## config.mk

```make
export PLATFORM = asap7
export DESIGN_NAME = uart_tx_fifo
export DESIGN_NICKNAME = d
export VERILOG_FILES = /design/src/rtl/uart_tx_fifo.sv
export SDC_FILE = /design/constraint.sdc
export NUM_CORES = 1
export LEC_CHECK = 0
export BUFFER_PORTS_ARGS = -buffer_cell BUFx4_ASAP7_75t_R
export CORE_MARGIN = 1
export CORE_UTILIZATION = 45
export CORNER = TC
export CTS_BUF_LIST = BUFx4_ASAP7_75t_R BUFx8_ASAP7_75t_R BUFx16f_ASAP7_75t_R
export DETAILED_ROUTE_END_ITERATION = 6
export PLACE_DENSITY = 0.63
export REMOVE_ABC_BUFFERS = 1
export SLEW_MARGIN = 20
export SYNTH_ARGS = -nofsm -noshare
export SYNTH_HDL_FRONTEND = slang
export SYNTH_SLANG_ARGS = --single-unit
```

## constraint.sdc

```tcl
# times in ps, capacitances in fF
create_clock -name clk -period 440 [get_ports clk]
set_clock_uncertainty 5 [all_clocks]
set_input_delay 88 -clock clk [delete_from_list [all_inputs] [get_ports clk]]
set_output_delay 88 -clock clk [all_outputs]
set_load 1 [all_outputs]
```

## src/rtl/uart_tx_fifo.sv

```systemverilog
// uart_tx_fifo: parametrised UART transmitter fed by a TX FIFO, frames sent back-to-back.
// Parity and stop-bit count are captured per frame at the moment its byte is popped.
module uart_tx_fifo #(
    parameter int CLK_FREQ   = 50_000_000,
    parameter int BAUD       = 115200,
    parameter int DATA_BITS  = 8,
    parameter int FIFO_DEPTH = 16
) (
    input  logic                         clk,
    input  logic                         reset,
    input  logic                         transmit,
    input  logic [DATA_BITS-1:0]         TxData,
    input  logic [1:0]                   parity_mode,
    input  logic                         two_stop,
    output logic                         TxD,
    output logic                         busy,
    output logic                         fifo_full,
    output logic                         fifo_empty,
    output logic [$clog2(FIFO_DEPTH):0]  fifo_count,
    output logic                         overflow
);
    localparam int DIVISOR = CLK_FREQ / BAUD;
    localparam int CW      = $clog2(DIVISOR);
    localparam int AW      = $clog2(FIFO_DEPTH);

    typedef enum logic [2:0] {S_IDLE, S_START, S_DATA, S_PARITY, S_STOP} state_t;

    state_t               r_state, w_next;
    logic [DATA_BITS-1:0] r_mem [FIFO_DEPTH];
    logic [AW-1:0]        r_wptr, r_rptr;
    logic [AW:0]          r_count;
    logic [CW-1:0]        r_baud;
    logic [3:0]           r_bit;
    logic [DATA_BITS-1:0] r_shift;
    logic                 r_par_en, r_par, r_two, r_stop2, r_txd, r_overflow;
    logic [DATA_BITS-1:0] w_head;
    logic                 w_push, w_pop, w_tick, w_txd, w_last_stop;

    assign fifo_empty  = r_count == '0;
    assign fifo_full   = r_count == (AW+1)'(FIFO_DEPTH);
    assign fifo_count  = r_count;
    assign overflow    = r_overflow;
    assign TxD         = r_txd;
    assign busy        = r_state != S_IDLE;
    assign w_head      = r_mem[r_rptr];
    assign w_tick      = r_baud == CW'(DIVISOR - 1);
    assign w_last_stop = w_tick && (r_stop2 || !r_two);
    assign w_push      = transmit && (!fifo_full || w_pop);

    always_comb begin
        w_next = r_state;
        w_pop  = 1'b0;
        case (r_state)
            S_IDLE: begin
                w_pop  = !fifo_empty;
                w_next = fifo_empty ? S_IDLE : S_START;
            end
            S_START:  w_next = w_tick ? S_DATA : S_START;
            S_DATA:   w_next = (w_tick && r_bit == 4'(DATA_BITS - 1)) ? (r_par_en ? S_PARITY : S_STOP) : S_DATA;
            S_PARITY: w_next = w_tick ? S_STOP : S_PARITY;
            S_STOP: begin
                w_pop  = w_last_stop && !fifo_empty;
                w_next = !w_last_stop ? S_STOP : (fifo_empty ? S_IDLE : S_START);
            end
            default:  w_next = S_IDLE;
        endcase
        w_txd = (r_state == S_START)  ? 1'b0 :
                (r_state == S_DATA)   ? r_shift[0] :
                (r_state == S_PARITY) ? r_par : 1'b1;
    end

    always_ff @(posedge clk)
        if (w_push) r_mem[r_wptr] <= TxData;

    always_ff @(posedge clk or negedge reset) begin
        if (!reset) begin
            r_state    <= S_IDLE;
            r_wptr     <= '0;
            r_rptr     <= '0;
            r_count    <= '0;
            r_baud     <= '0;
            r_bit      <= '0;
            r_shift    <= '0;
            r_par_en   <= 1'b0;
            r_par      <= 1'b0;
            r_two      <= 1'b0;
            r_stop2    <= 1'b0;
            r_txd      <= 1'b1;
            r_overflow <= 1'b0;
        end else begin
            r_state    <= w_next;
            r_txd      <= w_txd;
            r_overflow <= transmit && fifo_full && !w_pop;
            r_count    <= r_count + (AW+1)'(w_push) - (AW+1)'(w_pop);
            // Counter restarts on every pop so each frame is aligned to its own start bit.
            r_baud     <= (r_state == S_IDLE || w_pop || w_tick) ? '0 : r_baud + 1'b1;
            if (w_push) r_wptr <= r_wptr + 1'b1;
            if (w_pop) begin
                r_rptr   <= r_rptr + 1'b1;
                r_shift  <= w_head;
                r_par_en <= parity_mode == 2'd1 || parity_mode == 2'd2;
                r_par    <= (parity_mode == 2'd1) ? ~^w_head : ^w_head;
                r_two    <= two_stop;
                r_bit    <= '0;
                r_stop2  <= 1'b0;
            end else if (w_tick) begin
                if (r_state == S_DATA) begin
                    r_shift <= r_shift >> 1;
                    r_bit   <= r_bit + 1'b1;
                end
                if (r_state == S_STOP) r_stop2 <= 1'b1;
            end
        end
    end
endmodule

```

## asap7_excerpts/config.mk

```make
# From asap7/config.mk (excerpt)
# A value set with ?= is a default, which the design's own settings replace.
export DONT_USE_CELLS          = *x1p*_ASAP7* *xp*_ASAP7*
export DONT_USE_CELLS          += SDF* ICG*
export IO_PLACER_H             ?= M4
export IO_PLACER_V             ?= M5
export PLACE_DENSITY ?= 0.60
export MIN_ROUTING_LAYER       ?= M2
export MIN_CLK_ROUTING_LAYER   ?= M4
export MAX_ROUTING_LAYER       ?= M7
```

## asap7_excerpts/tech.lef

```lef
# From asap7/lef/asap7_tech_1x_201209.lef (excerpt)
LAYER M2
  TYPE ROUTING ;
  DIRECTION HORIZONTAL ;
  WIDTH 0.018 ;
  PITCH 0.045 0.036 ;
END M2
LAYER M3
  TYPE ROUTING ;
  DIRECTION VERTICAL ;
  PITCH 0.036 ;
  WIDTH 0.018 ;
END M3
LAYER M4
  TYPE ROUTING ;
  DIRECTION HORIZONTAL ;
  PITCH 0.048 ;
  WIDTH 0.024 ;
END M4
LAYER M5
  TYPE ROUTING ;
  DIRECTION VERTICAL ;
  PITCH 0.048 ;
  WIDTH 0.024 ;
END M5
LAYER M6
  TYPE ROUTING ;
  DIRECTION HORIZONTAL ;
  PITCH 0.064 ;
  WIDTH 0.032 ;
END M6
LAYER M7
  TYPE ROUTING ;
  DIRECTION VERTICAL ;
  PITCH 0.064 ;
  WIDTH 0.032 ;
  TYPE ROUTING ;
  DIRECTION VERTICAL ;
END M7
# From asap7/lef/asap7sc7p5t_28_R_1x_220121a.lef (excerpt)
SITE asap7sc7p5t
  CLASS CORE ;
  SIZE 0.054 BY 0.270 ;
END asap7sc7p5t
```

## asap7_excerpts/setRC.tcl

```tcl
# From asap7/setRC.tcl (excerpt)
# kohm/um and fF/um, for estimates until the routed wires are extracted.
set_layer_rc -layer M2 -resistance 4.62311E-02 -capacitance 1.84542E-01
set_layer_rc -layer M3 -resistance 3.63251E-02 -capacitance 1.53955E-01
set_layer_rc -layer M4 -resistance 2.03083E-02 -capacitance 1.89434E-01
set_layer_rc -layer M5 -resistance 1.93005E-02 -capacitance 1.71593E-01
set_layer_rc -layer M6 -resistance 1.18619E-02 -capacitance 1.76146E-01
set_layer_rc -layer M7 -resistance 1.25311E-02 -capacitance 1.47030E-01
set_wire_rc -signal -resistance 3.23151E-02 -capacitance 1.73323E-01
set_wire_rc -clock -resistance 5.13971E-02 -capacitance 1.44549E-01
```

## asap7_excerpts/cells.lib

```liberty
/* An excerpt, not the whole library; the values are those that the flow read. Cells: for some kinds
   of gate, the type with the most instances after synthesis (run 1). Some cells of the worst setup
   path after synthesis (run 1) are included. Some of that path's arcs have their delay table, in
   full. Of an arc's conditions, only those that set its delay on the path are kept. The other
   tables are samples, cut to their first index points. Units and nominal conditions, the same in
   each file, are given once. Everything else is left out. */
/* asap7/lib/NLDM/asap7sc7p5t_AO_RVT_TT_nldm_211120.lib.gz */
library (asap7sc7p5t_AO_RVT_TT_nldm_211120) {
  delay_model : table_lookup;
  capacitive_load_unit (1,ff);
  leakage_power_unit : "1pW";
  time_unit : "1ps";
  voltage_unit : "1V";
  nom_temperature : 25;
  nom_voltage : 0.7;
  operating_conditions (PVT_0P7V_25C) {
    process : 1;
    temperature : 25;
    voltage : 0.7;
  }
  power_lut_template (power_template_7x7_x1) {
    variable_1 : input_transition_time;
    variable_2 : total_output_net_capacitance;
  }
  cell (AO21x1_ASAP7_75t_R) {
    area : 0.08748;
    leakage_power () {
      value : 121.333;
    }
    pin (Y) {
      direction : output;
      function : "(A1 * A2) + (B)";
      internal_power () {
        related_pin : "B";
        when : "(!A1 * !A2)";
        rise_power (power_template_7x7_x1) {
          index_1 ("5, 10");
          index_2 ("0.72, 1.44, 2.88");
          values ( \
            "0.101072, 0.105126, 0.108445", \
            "0.096912, 0.100737, 0.104178" \
          );
        }
      }
    }
    pin (A1) {
      direction : input;
      capacitance : 0.556025;
      rise_capacitance : 0.556025;
      fall_capacitance : 0.547479;
    }
    pin (A2) {
      direction : input;
      capacitance : 0.57002;
      rise_capacitance : 0.57002;
      fall_capacitance : 0.56961;
    }
    pin (B) {
      direction : input;
      capacitance : 0.570737;
      rise_capacitance : 0.56451;
      fall_capacitance : 0.570737;
    }
  }
}
/* asap7/lib/NLDM/asap7sc7p5t_OA_RVT_TT_nldm_211120.lib.gz */
library (asap7sc7p5t_OA_RVT_TT_nldm_211120) {
  lu_table_template (delay_template_7x7_x1) {
    variable_1 : input_net_transition;
    variable_2 : total_output_net_capacitance;
  }
  cell (OAI21x1_ASAP7_75t_R) {
    area : 0.11664;
    pin (Y) {
      direction : output;
      function : "(!A1 * !A2) + (!B)";
      timing () {
        related_pin : "A2";
        timing_sense : negative_unate;
        timing_type : combinational;
        cell_fall (delay_template_7x7_x1) {
          index_1 ("5, 10, 20, 40, 80, 160, 320");
          index_2 ("0.72, 1.44, 2.88, 5.76, 11.52, 23.04, 46.08");
          values ( \
            "7.93771, 10.0274, 14.1564, 22.3488, 38.6922, 71.3622, 136.674", \
            "9.15038, 11.2579, 15.4091, 23.6117, 39.9646, 72.624, 137.934", \
            "11.1191, 13.4981, 17.8524, 26.0543, 42.4635, 75.1129, 140.378", \
            "14.0621, 16.9359, 21.9755, 30.9006, 47.2554, 79.7916, 145.194", \
            "17.9028, 21.7487, 28.0838, 38.6772, 56.7831, 89.4328, 155.082", \
            "22.6691, 27.8013, 36.4449, 50.1675, 72.1214, 108.749, 174.267", \
            "28.2211, 35.3071, 47.0391, 65.5644, 94.2023, 138.655, 212.516" \
          );
        }
      }
    }
    pin (A1) {
      direction : input;
      capacitance : 1.1124;
      rise_capacitance : 1.1124;
      fall_capacitance : 1.09705;
    }
    pin (A2) {
      direction : input;
      capacitance : 0.952497;
      rise_capacitance : 0.952497;
      fall_capacitance : 0.952422;
    }
    pin (B) {
      direction : input;
      capacitance : 1.25069;
      rise_capacitance : 1.24855;
      fall_capacitance : 1.25069;
    }
  }
}
/* asap7/lib/NLDM/asap7sc7p5t_SEQ_RVT_TT_nldm_220123.lib */
library (asap7sc7p5t_SEQ_RVT_TT_nldm_220123) {
  power_lut_template (passive_power_template_7x1) {
    variable_1 : input_transition_time;
  }
  cell (DFFHQNx1_ASAP7_75t_R) {
    area : 0.2916;
    leakage_power () {
      value : 229.737;
    }
    pin (QN) {
      direction : output;
      function : "IQN";
    }
    pin (CLK) {
      direction : input;
      capacitance : 0.474736;
      rise_capacitance : 0.474467;
      fall_capacitance : 0.474736;
      internal_power () {
        when : "(!D * !QN)";
        fall_power (passive_power_template_7x1) {
          index_1 ("5, 10, 20");
          values ( \
            "0.573837, 0.570405, 0.564506" \
          );
        }
      }
    }
    pin (D) {
      direction : input;
      capacitance : 0.558822;
      rise_capacitance : 0.558822;
      fall_capacitance : 0.555706;
    }
    ff (IQN,IQNN) {
      clocked_on : "CLK";
      next_state : "!D";
    }
  }
}
/* asap7/lib/NLDM/asap7sc7p5t_SIMPLE_RVT_TT_nldm_211120.lib.gz */
library (asap7sc7p5t_SIMPLE_RVT_TT_nldm_211120) {
  lu_table_template (delay_template_7x7_x1) {
    variable_1 : input_net_transition;
    variable_2 : total_output_net_capacitance;
  }
  cell (NOR2x1_ASAP7_75t_R) {
    area : 0.08748;
    leakage_power () {
      value : 82.0628;
    }
    pin (Y) {
      direction : output;
      function : "(!A * !B)";
      timing () {
        related_pin : "A";
        timing_sense : negative_unate;
        timing_type : combinational;
        cell_fall (delay_template_7x7_x1) {
          index_1 ("5, 10, 20, 40, 80, 160, 320");
          index_2 ("0.72, 1.44, 2.88, 5.76, 11.52, 23.04, 46.08");
          values ( \
            "8.83461, 11.2902, 16.0554, 25.5098, 44.2262, 81.657, 156.35", \
            "10.4794, 12.9493, 17.715, 27.2421, 45.9406, 83.2895, 157.99", \
            "13.661, 16.4268, 21.2972, 30.6636, 49.3392, 86.7716, 161.498", \
            "18.1092, 21.9899, 28.065, 37.7846, 56.781, 93.8669, 168.34", \
            "24.4864, 29.4085, 37.7984, 50.833, 71.2877, 108.57, 182.611", \
            "33.0952, 39.8485, 51.2644, 69.1063, 96.1583, 137.733, 211.773", \
            "45.3213, 54.3711, 69.6452, 93.8672, 130.264, 186.34, 269.013" \
          );
        }
      }
    }
    pin (A) {
      direction : input;
      capacitance : 1.00136;
      rise_capacitance : 0.963743;
      fall_capacitance : 1.00136;
    }
    pin (B) {
      direction : input;
      capacitance : 1.01718;
      rise_capacitance : 1.01718;
      fall_capacitance : 1.01471;
    }
  }
  cell (XNOR2x2_ASAP7_75t_R) {
    area : 0.16038;
    pin (Y) {
      direction : output;
      function : "(A * B) + (!A * !B)";
      timing () {
        related_pin : "B";
        timing_sense : negative_unate;
        timing_type : combinational;
        when : "!A";
        cell_rise (delay_template_7x7_x1) {
          index_1 ("5, 10, 20, 40, 80, 160, 320");
          index_2 ("1.44, 2.88, 5.76, 11.52, 23.04, 46.08, 92.16");
          values ( \
            "28.2009, 31.5034, 37.5101, 49.0756, 71.9245, 117.524, 208.631", \
            "29.7374, 33.0178, 39.0257, 50.5758, 73.4686, 119.048, 210.176", \
            "32.7222, 36.0274, 42.0367, 53.5888, 76.4557, 122.054, 213.177", \
            "37.669, 40.9712, 46.978, 58.5278, 81.3783, 126.973, 218.096", \
            "44.5061, 47.8157, 53.7842, 65.2982, 88.2336, 133.836, 224.96", \
            "53.7529, 57.0743, 63.1054, 74.6642, 97.5038, 143.118, 234.351", \
            "66.361, 69.7337, 75.8047, 87.4162, 110.3, 156.066, 247.003" \
          );
        }
      }
    }
    pin (A) {
      direction : input;
      capacitance : 0.972655;
      rise_capacitance : 0.968393;
      fall_capacitance : 0.972655;
    }
    pin (B) {
      direction : input;
      capacitance : 0.940348;
      rise_capacitance : 0.940348;
      fall_capacitance : 0.83577;
    }
  }
}
```

# Yosys cells after proc, flatten, opt, wreduce, memory -nomap -nowiden
# Memory sizes are Yosys's and may differ from the RTL's.
# Cells that the tools add are included.
[op_classes]
reduce_logical = 25
muxes = 24
eq_ne = 9
n_addsub = 6
[ops]
columns = ["cell", "count"]
rows = [
  ["$mux W8", 3],
  ["$pmux W3 S5", 1],
  ["$add A4 B1 Y4 const B", 3],
  ["$mux W3", 4],
  ["$mux W4", 3],
  ["$mux W1", 10],
  ["$add A9 B1 Y9 const B", 1],
  ["$eq A9 B9 Y1 const B", 1],
  ["$mux W9", 1],
  ["$reduce_xnor A8 Y1", 1],
  ["$reduce_xor A8 Y1", 1],
  ["$eq A3 B2 Y1 const B", 2],
  ["$logic_and A1 B1 Y1", 6],
  ["$reduce_bool A2 Y1", 3],
  ["$add A5 B1 Y5", 1],
  ["$eq A5 B5 Y1 const B", 1],
  ["$logic_not A5 Y1", 1],
  ["$logic_or A1 B1 Y1", 5],
  ["$sub A5 B1 Y5", 1],
  ["$eq A4 B3 Y1 const B", 1],
  ["$logic_not A1 Y1", 4],
  ["$reduce_and A2 Y1", 2],
  ["$eq A3 B1 Y1 const B", 1],
  ["$eq A3 B3 Y1 const B", 1],
  ["other kinds (6)", 6],
]
[totals]
n_memories = 1
ram_bits = 128
reg_bits = 43
input_bits = 14
elab_cells = 78
output_inout_bits = 10
[mem_list]
columns = ["memory", "words", "width", "read_ports", "rd_ports_with_merged_regs", "wr", "line", "text"]
rows = [
  ["r_mem", 16, 8, 1, 0, 1, "29", "logic [DATA_BITS-1:0] r_mem [FIFO_DEPTH];"],
]

# Depth between registers and ports, before layout
# Gate-level depths: netlist (run 1).
[depth]
ltp_word = 9
ltp_mapped = 12
mapped_depth_nobuf = 12

# Worst setup path after synthesis (run 1)
# No wires, ideal clock.
[synth_path]
path_kind = "register to register"
start = "reg r_baud[5]"
end = "reg r_count[4] (netlist: fifo_count[4])"
setup_slack_ps = 33.0
setup_time_ps = 18.9
stages_incl_launch_ff = 13
path_buffers = 0
arrival_time_ps = 383.1
t_required_ps = 416.1
period_less_slack_ps = 407.0
path_cell_list = "DFFASRHQNx1 > NOR2x2 > AND3x1 > AND4x2 > OA21x2 > OAI21x1 > AND2x2 > AO21x1 > AND2x2 > FAx1 > NOR2x1 > AO22x1 > XNOR2x2"
[synth_between]
elab_chain_len = 8
[synth_lines]
columns = ["item", "line", "text"]
rows = [
  ["start: declaration", "32", "logic [CW-1:0] r_baud;"],
  ["start signal: assignment", "96", "r_baud <= (r_state == S_IDLE || w_pop || w_tick) ? '0 : r_baud + 1'b1;"],
  ["$eq A9 B9 Y1 (*)", "46", "assign w_tick = r_baud == CW'(DIVISOR - 1);"],
  ["$logic_and A1 B1 Y1 (*)", "47", "assign w_last_stop = w_tick && (r_stop2 || !r_two);"],
  ["$logic_and A1 B1 Y1 (*)", "62", "w_pop = w_last_stop && !fifo_empty;"],
  ["$pmux W1 S2 (*)", "53", "case (r_state)"],
  ["$logic_or A1 B1 Y1", "48", "assign w_push = transmit && (!fifo_full || w_pop);"],
  ["$logic_and A1 B1 Y1", "48", ""],
  ["$add A5 B1 Y5", "94", "r_count <= r_count + (AW+1)'(w_push) - (AW+1)'(w_pop);"],
  ["$sub A5 B1 Y5 (*)", "94", ""],
  ["end signal: assignment", "94", ""],
  ["end: declaration", "31", "logic [AW:0] r_count;"],
]
# Every way passes the cells marked *; elsewhere a longest branch is shown, timed or not.
# A chain may end at the register's enable or synchronous reset.

# Worst setup path after layout (run 1)
[layout_path]
start = "reg r_baud[4]"
end = "reg r_count[4] (netlist: fifo_count[4])"
# Same word-level chain as after synthesis.

# Use of the excerpt's cells after synthesis (run 1)
[synth_cell_usage]
columns = ["cell", "count", "area_um2"]
rows = [
  ["AO21x1", 167, 14.609],
  ["NOR2x1", 138, 12.072],
  ["DFFHQNx1", 128, 37.325],
  ["XNOR2x2", 17, 2.726],
  ["OAI21x1", 13, 1.516],
  ["other types (34)", 453, 53.888],
  ["all cells", 916, 122.137],
]

# Slew, load and delay along the worst setup path after synthesis (run 1)
# No wires, ideal clock.
[synth_path_start]
path_kind = "register to register"
launch_clk_at_ps = 0.0
[synth_path_arcs]
columns = ["cell", "pins", "edge_in_out", "input_slew_ps", "fanout", "load_cap_fF", "cell_delay_ps"]
rows = [
  ["DFFASRHQNx1", "CLK->QN", "rise->fall", 0.0, 4, 4.06, 71.0],
  ["NOR2x2", "A->Y", "fall->rise", 45.7, 2, 1.06, 16.0],
  ["AND3x1", "C->Y", "rise->rise", 18.3, 1, 0.55, 24.9],
  ["AND4x2", "C->Y", "rise->rise", 12.2, 3, 2.12, 39.1],
  ["OA21x2", "B->Y", "rise->rise", 20.0, 3, 2.08, 26.8],
  ["OAI21x1", "A2->Y", "rise->fall", 15.0, 5, 4.67, 21.7],
  ["AND2x2", "B->Y", "fall->fall", 34.7, 2, 0.98, 28.1],
  ["AO21x1", "A2->Y", "fall->fall", 9.2, 2, 1.36, 22.8],
  ["AND2x2", "B->Y", "fall->fall", 14.1, 1, 1.49, 22.3],
  ["FAx1", "CI->CON", "fall->rise", 10.4, 3, 2.31, 32.9],
  ["NOR2x1", "A->Y", "rise->fall", 64.1, 1, 0.42, 20.1],
  ["AO22x1", "B2->Y", "fall->fall", 19.6, 1, 0.84, 28.9],
  ["XNOR2x2", "B->Y", "fall->rise", 12.7, 1, 0.56, 28.5],
]
[synth_capture]
arrival_time_ps = 383.1
t_required_ps = 416.1
setup_slack_ps = 33.0

==> results of run 1 <==
registers in the layout, summed over array words and instances (netlist names), 3 cells and up:
register and cells:
r_mem 128, r_baud 9, r_shift 8, fifo_count 5, r_bit 4, r_rptr 4
r_wptr 4, r_state 3
metal layers:
| layer | part of all wire [%] | vias up |
|---|---|---|
| M4 | 5.0 | 26 |
| M5 | 1.0 | 2 |
| M6 | 0 | 0 |
| M2 | 44 | 4324 |
| M1 | - | 3101 |
| M3 | 50 | 256 |
| M7 | 0 | - |
placed cells by master (no fill, tap or decap), drive strengths merged:
master / instances
AO22: 13
OA211: 37
AOI211: 2
OR2: 6
AO21: 173
OR3: 26
XNOR2: 17
OR4: 2
OAI21: 13
AO32: 1
TIEHI: 43
AND5: 1
NOR3: 3
AO33: 2
AND3: 32
FA: 1
BUF: 65
DFFASRHQN: 43
XOR2: 5
DFFHQN: 128
AND4: 6
AND2: 63
OA31: 1
AOI21: 6
NOR2: 140
INV: 69
NAND2: 59
OA21: 15
CKINVDC: 9
area by class of cell:
cell class              instances  area [um2]
inverters                      64       2.814
repair buffers                 47       4.666
clock buffers                  18       5.555
clock inverters                14       3.601
flip-flops and latches        171       53.63
fillers                      1328       129.8
tie cells                      43       1.881
multi-input cells             624       60.45
well taps                     120       3.499
cell usage after synthesis:
master	count	area [um2]
AOI21x1	6	0.6998
AO21x2	6	0.6124
XOR2x2	5	0.8019
BUFx12f	3	0.7873
AO22x1	13	1.706
DFFHQNx1	128	37.32
OA211x2	37	4.316
TIEHIx1	1	0.04374
AND4x1	5	0.5103
AND2x4	8	1.166
NAND2x2	1	0.1458
AND3x1	28	2.449
BUFx2	39	2.843
AND4x2	1	0.1166
NAND2x1	58	5.074
AND3x4	1	0.2041
AO21x1	167	14.61
AND3x2	3	0.3062
AND2x2	55	4.811
AND5x1	1	0.1166
OR3x1	26	2.274
XNOR2x2	17	2.726
BUFx3	8	0.6998
OA31x2	1	0.2187
OR4x1	2	0.2041
OR2x2	6	0.5249
AO32x1	1	0.1166
AO33x2	2	0.2916
NOR3x1	3	0.4811
DFFASRHQNx1	43	16.30
BUFx6f	6	0.8748
NOR2x2	2	0.2916
AOI211x1	2	0.3499
INVx1	63	2.756
OA21x2	15	1.531
NOR2x1	138	12.07
OAI21x1	13	1.516
INVx2	1	0.05832
FAx1	1	0.2041
worst register-to-register path: stages, from the launching register on:
cell and delay (ps):
DFFASRHQNx1 73, NOR2x2 16, AND3x1 26, AND4x2 42, OA21x2 29, OAI21x1 22, AND2x2 29, AO21x1 24
AND2x2 24, FAx1 35, NOR2x1 20, AO22x1 29, XNOR2x2 29
logic make-up after synthesis:
| kind of cell | share of synthesized area [%] |
|---|---|
| and+or+nand+nor | 25.18 |
| adders and majority gates | 0.1671 |
| AOI/OAI and AO/OA | 21.26 |
| xor gates and xnor gates | 2.889 |
| buffers and inverters | 6.566 |
| other | 0.03581 |
| DFF | 43.91 |
per-stage QoR:
stage               TNS, ps  util (%)  worst slack, ps  instance area [um2]
floorplan             -2119         -           -295.3                118.8
global placement          0     47.67            24.80                126.8
detailed placement        0     47.67            21.21                126.8
CTS                       0     51.14            13.87                136.0
global route              0     51.17            2.836                136.1
finish                    0     51.17            18.02                136.1
where the power goes:
part	switching, W	internal [W]
Sequential	0.000145	0.000793
Clock	0.000239	0.000302
Combinational	0.000279	0.000411
final timing paths:
path	start	end	depth (start not counted)	slack (ps)
max	r_baud[4]$_DFF_PN0_	fifo_count[4]$_DFF_PN0_	12	18
min	reset	r_par_en$_DFFE_PN0P_	2	3
max reg2reg	r_baud[4]$_DFF_PN0_	fifo_count[4]$_DFF_PN0_	12	18
min reg2reg	r_mem[9][0]$_DFFE_PP_	r_mem[9][0]$_DFFE_PP_	2	63
max in group asynchronous	reset	TxD$_DFF_PN1_	2	363
min in group clk	TxData[2]	r_mem[3][2]$_DFFE_PP_	2	13
timing repair:
| action | 4_1_cts | 5_1_grt |
|---|---|---|
| setup buffers | 0 | 1 |
| hold endpoints to repair | 42 | 0 |
| hold buffers | 1 | 0 |
| gates resized for setup | 0 | 0 |
| setup endpoints to repair | 0 | 1 |
==> impl_metrics.toml, run 1 <==
[run_status]
run_status = "complete, no violations"

[flow_run]
drv_cap = 0

[die]
die_w_um = 18.47
ios = 24
design.core.area_um2 = 265.9
rows = 60
initial_core_util_pct = 45.93
die_height_um = 18.47
die-area_um2 = 341.3

[routing]
route.detailed.drc = 0
final_antenna_net_count = 0
drt_iter0_drc = 144
wl_m2_um = 984
wire_per_inst_um = 2.015
dr_wl_m3_um = 1100
wirelength_um = 2219
vias_per_cell = 7.002
dr_total_vias = 7709
first_pass_iters = 4
dr_wl_m4_um = 110

[grt]
overflow = 0
grtUsagem2_pct = 19.71
grt_max_degree = 53
grt_use_m3_pct = 16.35
groute.usage.overall_pct = 8.066
grt_first_pass_wirelength_um = 3554
grt.busiest_layer = "M2"
use_m4_pct = 1.905
grt_pass1_vias = 7018

[setup_path]
cp_cell_sequence = "NOR2x2, AND3x1, AND4x2, OA21x2, OAI21x1, AND2x2, AO21x1, AND2x2, FAx1, NOR2x1, AO22x1, XNOR2x2"
slowest_delay_ps = 73
cp_max_fo = 4
worstSetupPathType = "register to register"
path_buf_inv = 0
cpMostUsedCell = "AND2x2"
slowest_stage = "DFFASRHQNx1"
cp.required_ps = 520
worstPathArrival_ps = 502
path_delay_family = "simple AND/OR/NAND/NOR gates"
cp-start-kind = "register"
worstSetupEndpointType = "register"

[yosys]
yosysWarnings = 1
synth_cell_types = 39
ys_seq_area_share_pct = 43.91
syn_avg_cell_area_um2 = 0.1333
synth_cells = 916
syn_area_um2 = 122.1
synth-seq-cells = 171

[cts]
numCtsBuffers = 17
cts-root-buf = "BUFx4"
htreeDepth = 4
cts_tree = "done"
clk_latency_ps = 114
clock_path_buffers = 2
clk_pin_slew_ps = 17
clock_sink_count = 171

[timing]
min_period_ps = 422.0
hold_ws_ps = 2.989
slew-limit-headroom_pct = 64.64
rsz0062_at_grt = "false"
finalCritPeriodShare_pct = 95.90
finalSetupViolCount = 0
report.final.slew_viol_count = 0
fmaxAchievable_mhz = 2370
final_hold_viol_count = 0
tightest_slew_ps = 113.1

[placed_design]
place_congestion = 0.5577
portBuffers = 23
place_hpwl_um = 1440
place_inst = 1067

[final_layout]
final_nets = 983
insertedDiodeCount = 0
stdcell_count = 1101
drive_gt1_share_pct = 24.46
syn2layout_area_growth_pct = 11.42

[power_and_ir_drop]
power.leakage_nw = 113.7
power_density_mw_per_mm2 = 15940
ir_drop_v = 0.006601
design_power_total_w = 0.002169

[worst_hold_path]
min_path_type = "input pin to async pin"
Power figures use the tool's default switching activity.
==> run 2, diff against run 1 <==
Settings changed: ABC_AREA from default to 1.
==> run 2 against run 1 <==
  * Design area is 18% higher
  * Utilization is 2.4 points lower
  * Largest cell class unchanged
  * Register-to-register slack better by 7 ps
  * Die area is 20% higher
  * Global-route usage is 0.21 points higher
==> impl_metrics.toml, run 2 <==
[yosys]
ys_seq_area_share_pct = 35.80
synthArstFlopShare_pct = 25.15
syn_area_um2 = 149.8
synth_cells = 1120
yosys_most_used_dff = "DFFHQNx1"
syn_avg_cell_area_um2 = 0.1337
synth_top_area_share_pct = 24.92
synth_commonest_cells = "DFFHQNx1, NAND2x1, NOR2x1"
synth-seq-cells = 171
yosys.area.top_type = "DFFHQNx1"
synth_cell_types = 40
yosysWarnings = 1
synth_most_common_cell = "DFFHQNx1"
synth.area.top_cells = "DFFHQNx1, DFFASRHQNx1, NAND2x1"

[power_and_ir_drop]
p_comb_share_pct = 41.0
power.leakage_nw = 131.8
power_frac_clock_pct = 22.6
ir_drop_v = 0.006731
power_density_mw_per_mm2 = 15230
power.internal_w = 0.001552
swShare_pct = 36.51
p_seq_share_pct = 36.5
p_sw_w = 0.0008925

[cts]
cts_resized = 0
htreeDepth = 4
cts_tree = "done"
cts_setup_buffers = 0
clock_path_buffers = 2
clk_pin_slew_ps = 15
clock_sink_count = 171
cts-root-buf = "BUFx4"
clk_latency_ps = 110
numCtsBuffers = 17

[grt]
grt_pass1_vias = 8522
grt_max_degree = 61
grt_first_pass_wirelength_um = 4347
overflow = 0
groute.usage.overall_pct = 8.278

[final_layout]
final_common_cell = "DFFHQNx1"
largest_reg_flops = 128
stdcell_count = 1301
final_area_um2 = 160.5
syn2layout_area_growth_pct = 7.134
top_register = "r_mem"
drive_gt1_share_pct = 19.88
fin_util_pct = 48.75
final_nets = 1169
insertedDiodeCount = 0
final_cell_mix = "DFFHQNx1, NAND2x1, NOR2x1, INVx1, AO21x1"
top_regs = "r_mem (128), r_baud (9), r_shift (8)"
nFillCells = 1686

[die]
ios = 24
die-area_um2 = 409.8
die_w_um = 20.24
design.core.area_um2 = 329.2
die_height_um = 20.24
initial_core_util_pct = 45.50
rows = 67

[routing]
final_antenna_net_count = 0
vias_per_cell = 6.942
dr_total_vias = 9031
drt_iter0_drc = 150
route.detailed.drc = 0
wire_per_inst_um = 2.048
first_pass_iters = 4
wirelength_um = 2664

[setup_path]
slowest_stage = "DFFASRHQNx1"
cp-start-kind = "register"
cp_cell_sequence = "INVx1, AND3x1, NAND3x1, AOI21x1, INVx2, NAND2x2, AND4x1, BUFx10, AND3x4, NOR2x2"
worstSetupPathType = "register to register"
path_delay_family = "simple AND/OR/NAND/NOR gates"
cp_max_fo = 60
worstSetupEndpointType = "register"
path_buf_inv = 3
worstPathArrival_ps = 509
cp.required_ps = 534
slowest_delay_ps = 72

[placed_design]
placed_area_um2 = 152.7
place_hpwl_um = 1806
post-place-ws_ps = 28.59
portBuffers = 23
place_inst = 1267
place_congestion = 0.5612

[flow_run]
drv_cap = 0

[timing]
report.final.slew_viol_count = 0
final_hold_viol_count = 0
rsz0062_at_grt = "false"
finalSetupViolCount = 0
min_period_ps = 414.7
hold_ws_ps = 2.250
fmaxAchievable_mhz = 2412
tightest_slew_ps = 161.8
layout_setup_ws_ps = 25.32
finalCritPeriodShare_pct = 94.25
slew-limit-headroom_pct = 49.44

[run_status]
run_status = "complete, no violations"

[worst_hold_path]
min_path_type = "input pin to async pin"
[run 2: changes by cell type after synthesis, moves of 37 or more]
cell and change:
NAND2x1 +63, AND2x2 -39, OA211x2 -37, NAND3x1 +46
AOI21x1 +81, OAI21x1 +51, AO21x1 -75, INVx1 +44
[run 2: cell families (layout without fill, tap and decap cells)]
kind of cell             count (synthesis)  after routing  synth area share [%]
AND/OR/NAND/NOR                        443            443                 31.88
other                                    1             43               0.02920
buffers and inverters                  193            198                 9.208
AO/OA/AOI/OAI                          293            293                 21.02
adder cells (fa/ha/maj)                  1              1                0.1363
XOR/XNOR                                18             18                 1.927
flip-flops                             171            171                 35.80
[run 2: repair_timing]
action                     in CTS  in global routing
hold buffers                    1                  1
hold endpoints to repair       34                  1
setup endpoints to repair       0                  0
[run 2: power by group through the flow]
stage | combinational, W | sequential [W] | clock [W]
floorplan | 0.000862 | 0.000895 | 0
global route | 0.00105 | 0.000904 | 0.000572
detailed placement | 0.00100 | 0.000907 | 0
finish | 0.00100 | 0.000892 | 0.000552
global placement | 0.000997 | 0.000907 | 0
CTS | 0.00101 | 0.000893 | 0.000558
[run 2: cell type report]
class	count	area [um2]	area share, %
clock buffer	25	7.144	4.452
clock inverter	7	0.4957	0.3089
inverter	112	5.016	3.125
multi-input combinational	755	82.33	51.30
sequential	171	53.63	33.42
tap	134	3.907	2.435
tie	43	1.881	1.172
timing repair buffer	54	6.080	3.788
[run 2: through the flow]
step | power [W] | setup TNS, ps
final | 0.002445 | 0
after global routing | 0.002530 | 0
after CTS | 0.002460 | 0
after detailed placement | 0.001911 | 0
after global placement | 0.001903 | 0
after floorplan | 0.001757 | -25813
[run 2: worst reg2reg max path: stages, from the launching register on]
cell and delay (ps):
DFFASRHQNx1 72, INVx1 26, AND3x1 38, NAND3x1 17, AOI21x1 31, INVx2 19
NAND2x2 22, AND4x1 44, BUFx10 40, AND3x4 82, NOR2x2 9
[run 2: final timing paths]
check | from | end | slack, ps | depth (start not counted)
min in group clk | TxData[0] | r_mem[5][0]$_DFFE_PP_ | 15 | 2
max in group asynchronous | reset | TxD$_DFF_PN1_ | 353 | 2
setup / recovery | r_baud[0]$_DFF_PN0_ | r_mem[0][2]$_DFFE_PP_ | 25 | 10
setup reg to reg | r_baud[0]$_DFF_PN0_ | r_mem[0][2]$_DFFE_PP_ | 25 | 10
hold reg to reg | r_shift[5]$_DFFE_PN0P_ | r_shift[5]$_DFFE_PN0P_ | 53 | 1
hold / removal | reset | r_baud[3]$_DFF_PN0_ | 2 | 2
[run 2: routing by layer]
metal	track usage (%)	wire (um)
M3	17.10	1364
M4	1.829	129
M6	0	0
M5	1.332	27
M2	19.82	1143
M7	0	0
==> run 3, diff against run 2 <==
Clock period 440 ps to 410 ps, I/O delays scaled along.
==> run 3 against run 2 <==
  * Combinational power grew 10%
  * Worst hold slack gained 5.5 ps
  * Global-route usage grew 0.20 points
  * Utilization grew 0.97 points
  * Design area grew 2.0%
  * Sequential share of layout area shrank 0.65 points
  * Power grew 7.6%
  * First-iteration DRC count shrank 35%
  * Sequential power grew 7.0%
  * Largest cell class unchanged
  * Largest power group unchanged
  * Highest routed layer unchanged
==> impl_metrics.toml, run 3 (synthesis gave the netlist of run 2 again) <==
[run_status]
run_status = "complete, no violations"

[timing]
final_hold_viol_count = 0
slew-limit-headroom_pct = 59.25
finalCritPeriodShare_pct = 97.00
setup_tns_ps = 0
min_period_ps = 397.7
report.final.slew_viol_count = 0
finalSetupViolCount = 0
hold_ws_ps = 7.754
rsz0062_at_grt = "false"
fmaxAchievable_mhz = 2514
tightest_slew_ps = 130.4

[final_layout]
final_nets = 1194
insertedDiodeCount = 0
top_register = "r_mem"
final_common_cell = "DFFHQNx1"
drive_gt1_share_pct = 21.90
syn2layout_area_growth_pct = 9.257
final_cell_mix = "DFFHQNx1, NAND2x1, NOR2x1, INVx1, AO21x1"
fin_util_pct = 49.71
nFillCells = 1684
top_regs = "r_mem (128), r_baud (9), r_shift (8)"
largest_reg_flops = 128
final_area_um2 = 163.7

[routing]
final_antenna_net_count = 0
wirelength_um = 2799
route.detailed.drc = 0
vias_per_cell = 7.007
drt_iter0_drc = 98
first_pass_iters = 3
dr_total_vias = 9291
wire_per_inst_um = 2.111

[power_and_ir_drop]
power.leakage_nw = 137.9
power_density_mw_per_mm2 = 16080
ir_drop_v = 0.005046
design_power_total_w = 0.002631

[cts]
clock_path_buffers = 2
clock_sink_count = 171
clk_latency_ps = 110
cts_tree = "done"
clk_pin_slew_ps = 15
cts-root-buf = "BUFx4"
htreeDepth = 4
numCtsBuffers = 17

[die]
ios = 24
die_w_um = 20.24
rows = 67
design.core.area_um2 = 329.2
die-area_um2 = 409.8
initial_core_util_pct = 45.50
die_height_um = 20.24

[placed_design]
place_congestion = 0.5520
portBuffers = 23
place_hpwl_um = 1860
placed_area_um2 = 154.3

[setup_path]
cp_max_fo = 48
worstPathArrival_ps = 492
worstSetupPathType = "register to register"
cp.required_ps = 505
cp-start-kind = "register"
worstSetupEndpointType = "register"
r2r_cells = 11

[flow_run]
drv_cap = 0

[grt]
overflow = 0
grt_pass1_vias = 8512
grt_first_pass_wirelength_um = 4370
groute.usage.overall_pct = 8.479
grt_max_degree = 61

[worst_hold_path]
min_path_type = "input pin to register"
worstHoldPathCells = 3
-- run 3: stage by stage --
stage	std cells	setup slack, ps
floorplan	1081	-386.0
global placement	1281	12.68
detailed placement	1281	11.71
CTS	1317	2.241
global route	1326	1.669
finish	1326	12.30
-- run 3: path summary, 6_finish.rpt --
| kind | from | to | slack, ps |
|---|---|---|---|
| max | fifo_count[0]$_DFF_PN0_ | r_mem[13][1]$_DFFE_PP_ | 12 |
| min | TxData[0] | r_mem[1][0]$_DFFE_PP_ | 8 |
| max reg2reg | fifo_count[0]$_DFF_PN0_ | r_mem[13][1]$_DFFE_PP_ | 12 |
| min reg2reg | r_shift[0]$_DFFE_PN0P_ | r_shift[0]$_DFFE_PN0P_ | 53 |
| max in group asynchronous | reset | r_baud[5]$_DFF_PN0_ | 307 |
| min in group asynchronous | reset | r_baud[1]$_DFF_PN0_ | 9 |
-- run 3: what timing repair did --
action | in CTS | in global routing
endpoints found under the hold margin | 43 | 0
endpoints found under the setup margin | 0 | 34
gates resized for setup | 0 | 6
hold buffers | 4 | 0
setup buffers | 0 | 7
-- run 3: power by group --
part / total, W / internal, W / switching (W)
Clock: 0.000580 / 0.000354 / 0.000226
Sequential: 0.000954 / 0.000833 / 0.000121
Combinational: 0.00110 / 0.000465 / 0.000632
-- run 3: worst max-delay path: stages (launching register included) --
cell         delay [ps]
DFFASRHQNx1          70
AND2x4               30
AND3x4               28
NOR2x2               13
INVx2                 8
AOI21x1              29
INVx2                19
NAND2x2              23
AND4x1               37
BUFx6f               39
AND3x1               48
NOR2x2               11
-- run 3: layout make-up --
type / count / area (um2) / share of cell area (%)
Clock buffer: 22 / 6.546 / 4.000
Clock inverter: 10 / 1.283 / 0.7840
Inverter: 112 / 5.074 / 3.100
Multi-Input combinational cell: 756 / 82.61 / 50.48
Sequential cell: 171 / 53.63 / 32.77
Tap cell: 134 / 3.907 / 2.388
Tie cell: 43 / 1.881 / 1.149
Timing Repair Buffer: 78 / 8.733 / 5.336
-- run 3: metal layers --
metal,vias to the layer above,GRT usage (%),wire length [um]
M1,3709,-,-
M2,5261,19.83,1181
M3,289,17.84,1437
M4,32,1.724,147
M5,0,1.620,32
M6,0,0,0
M7,-,0,0
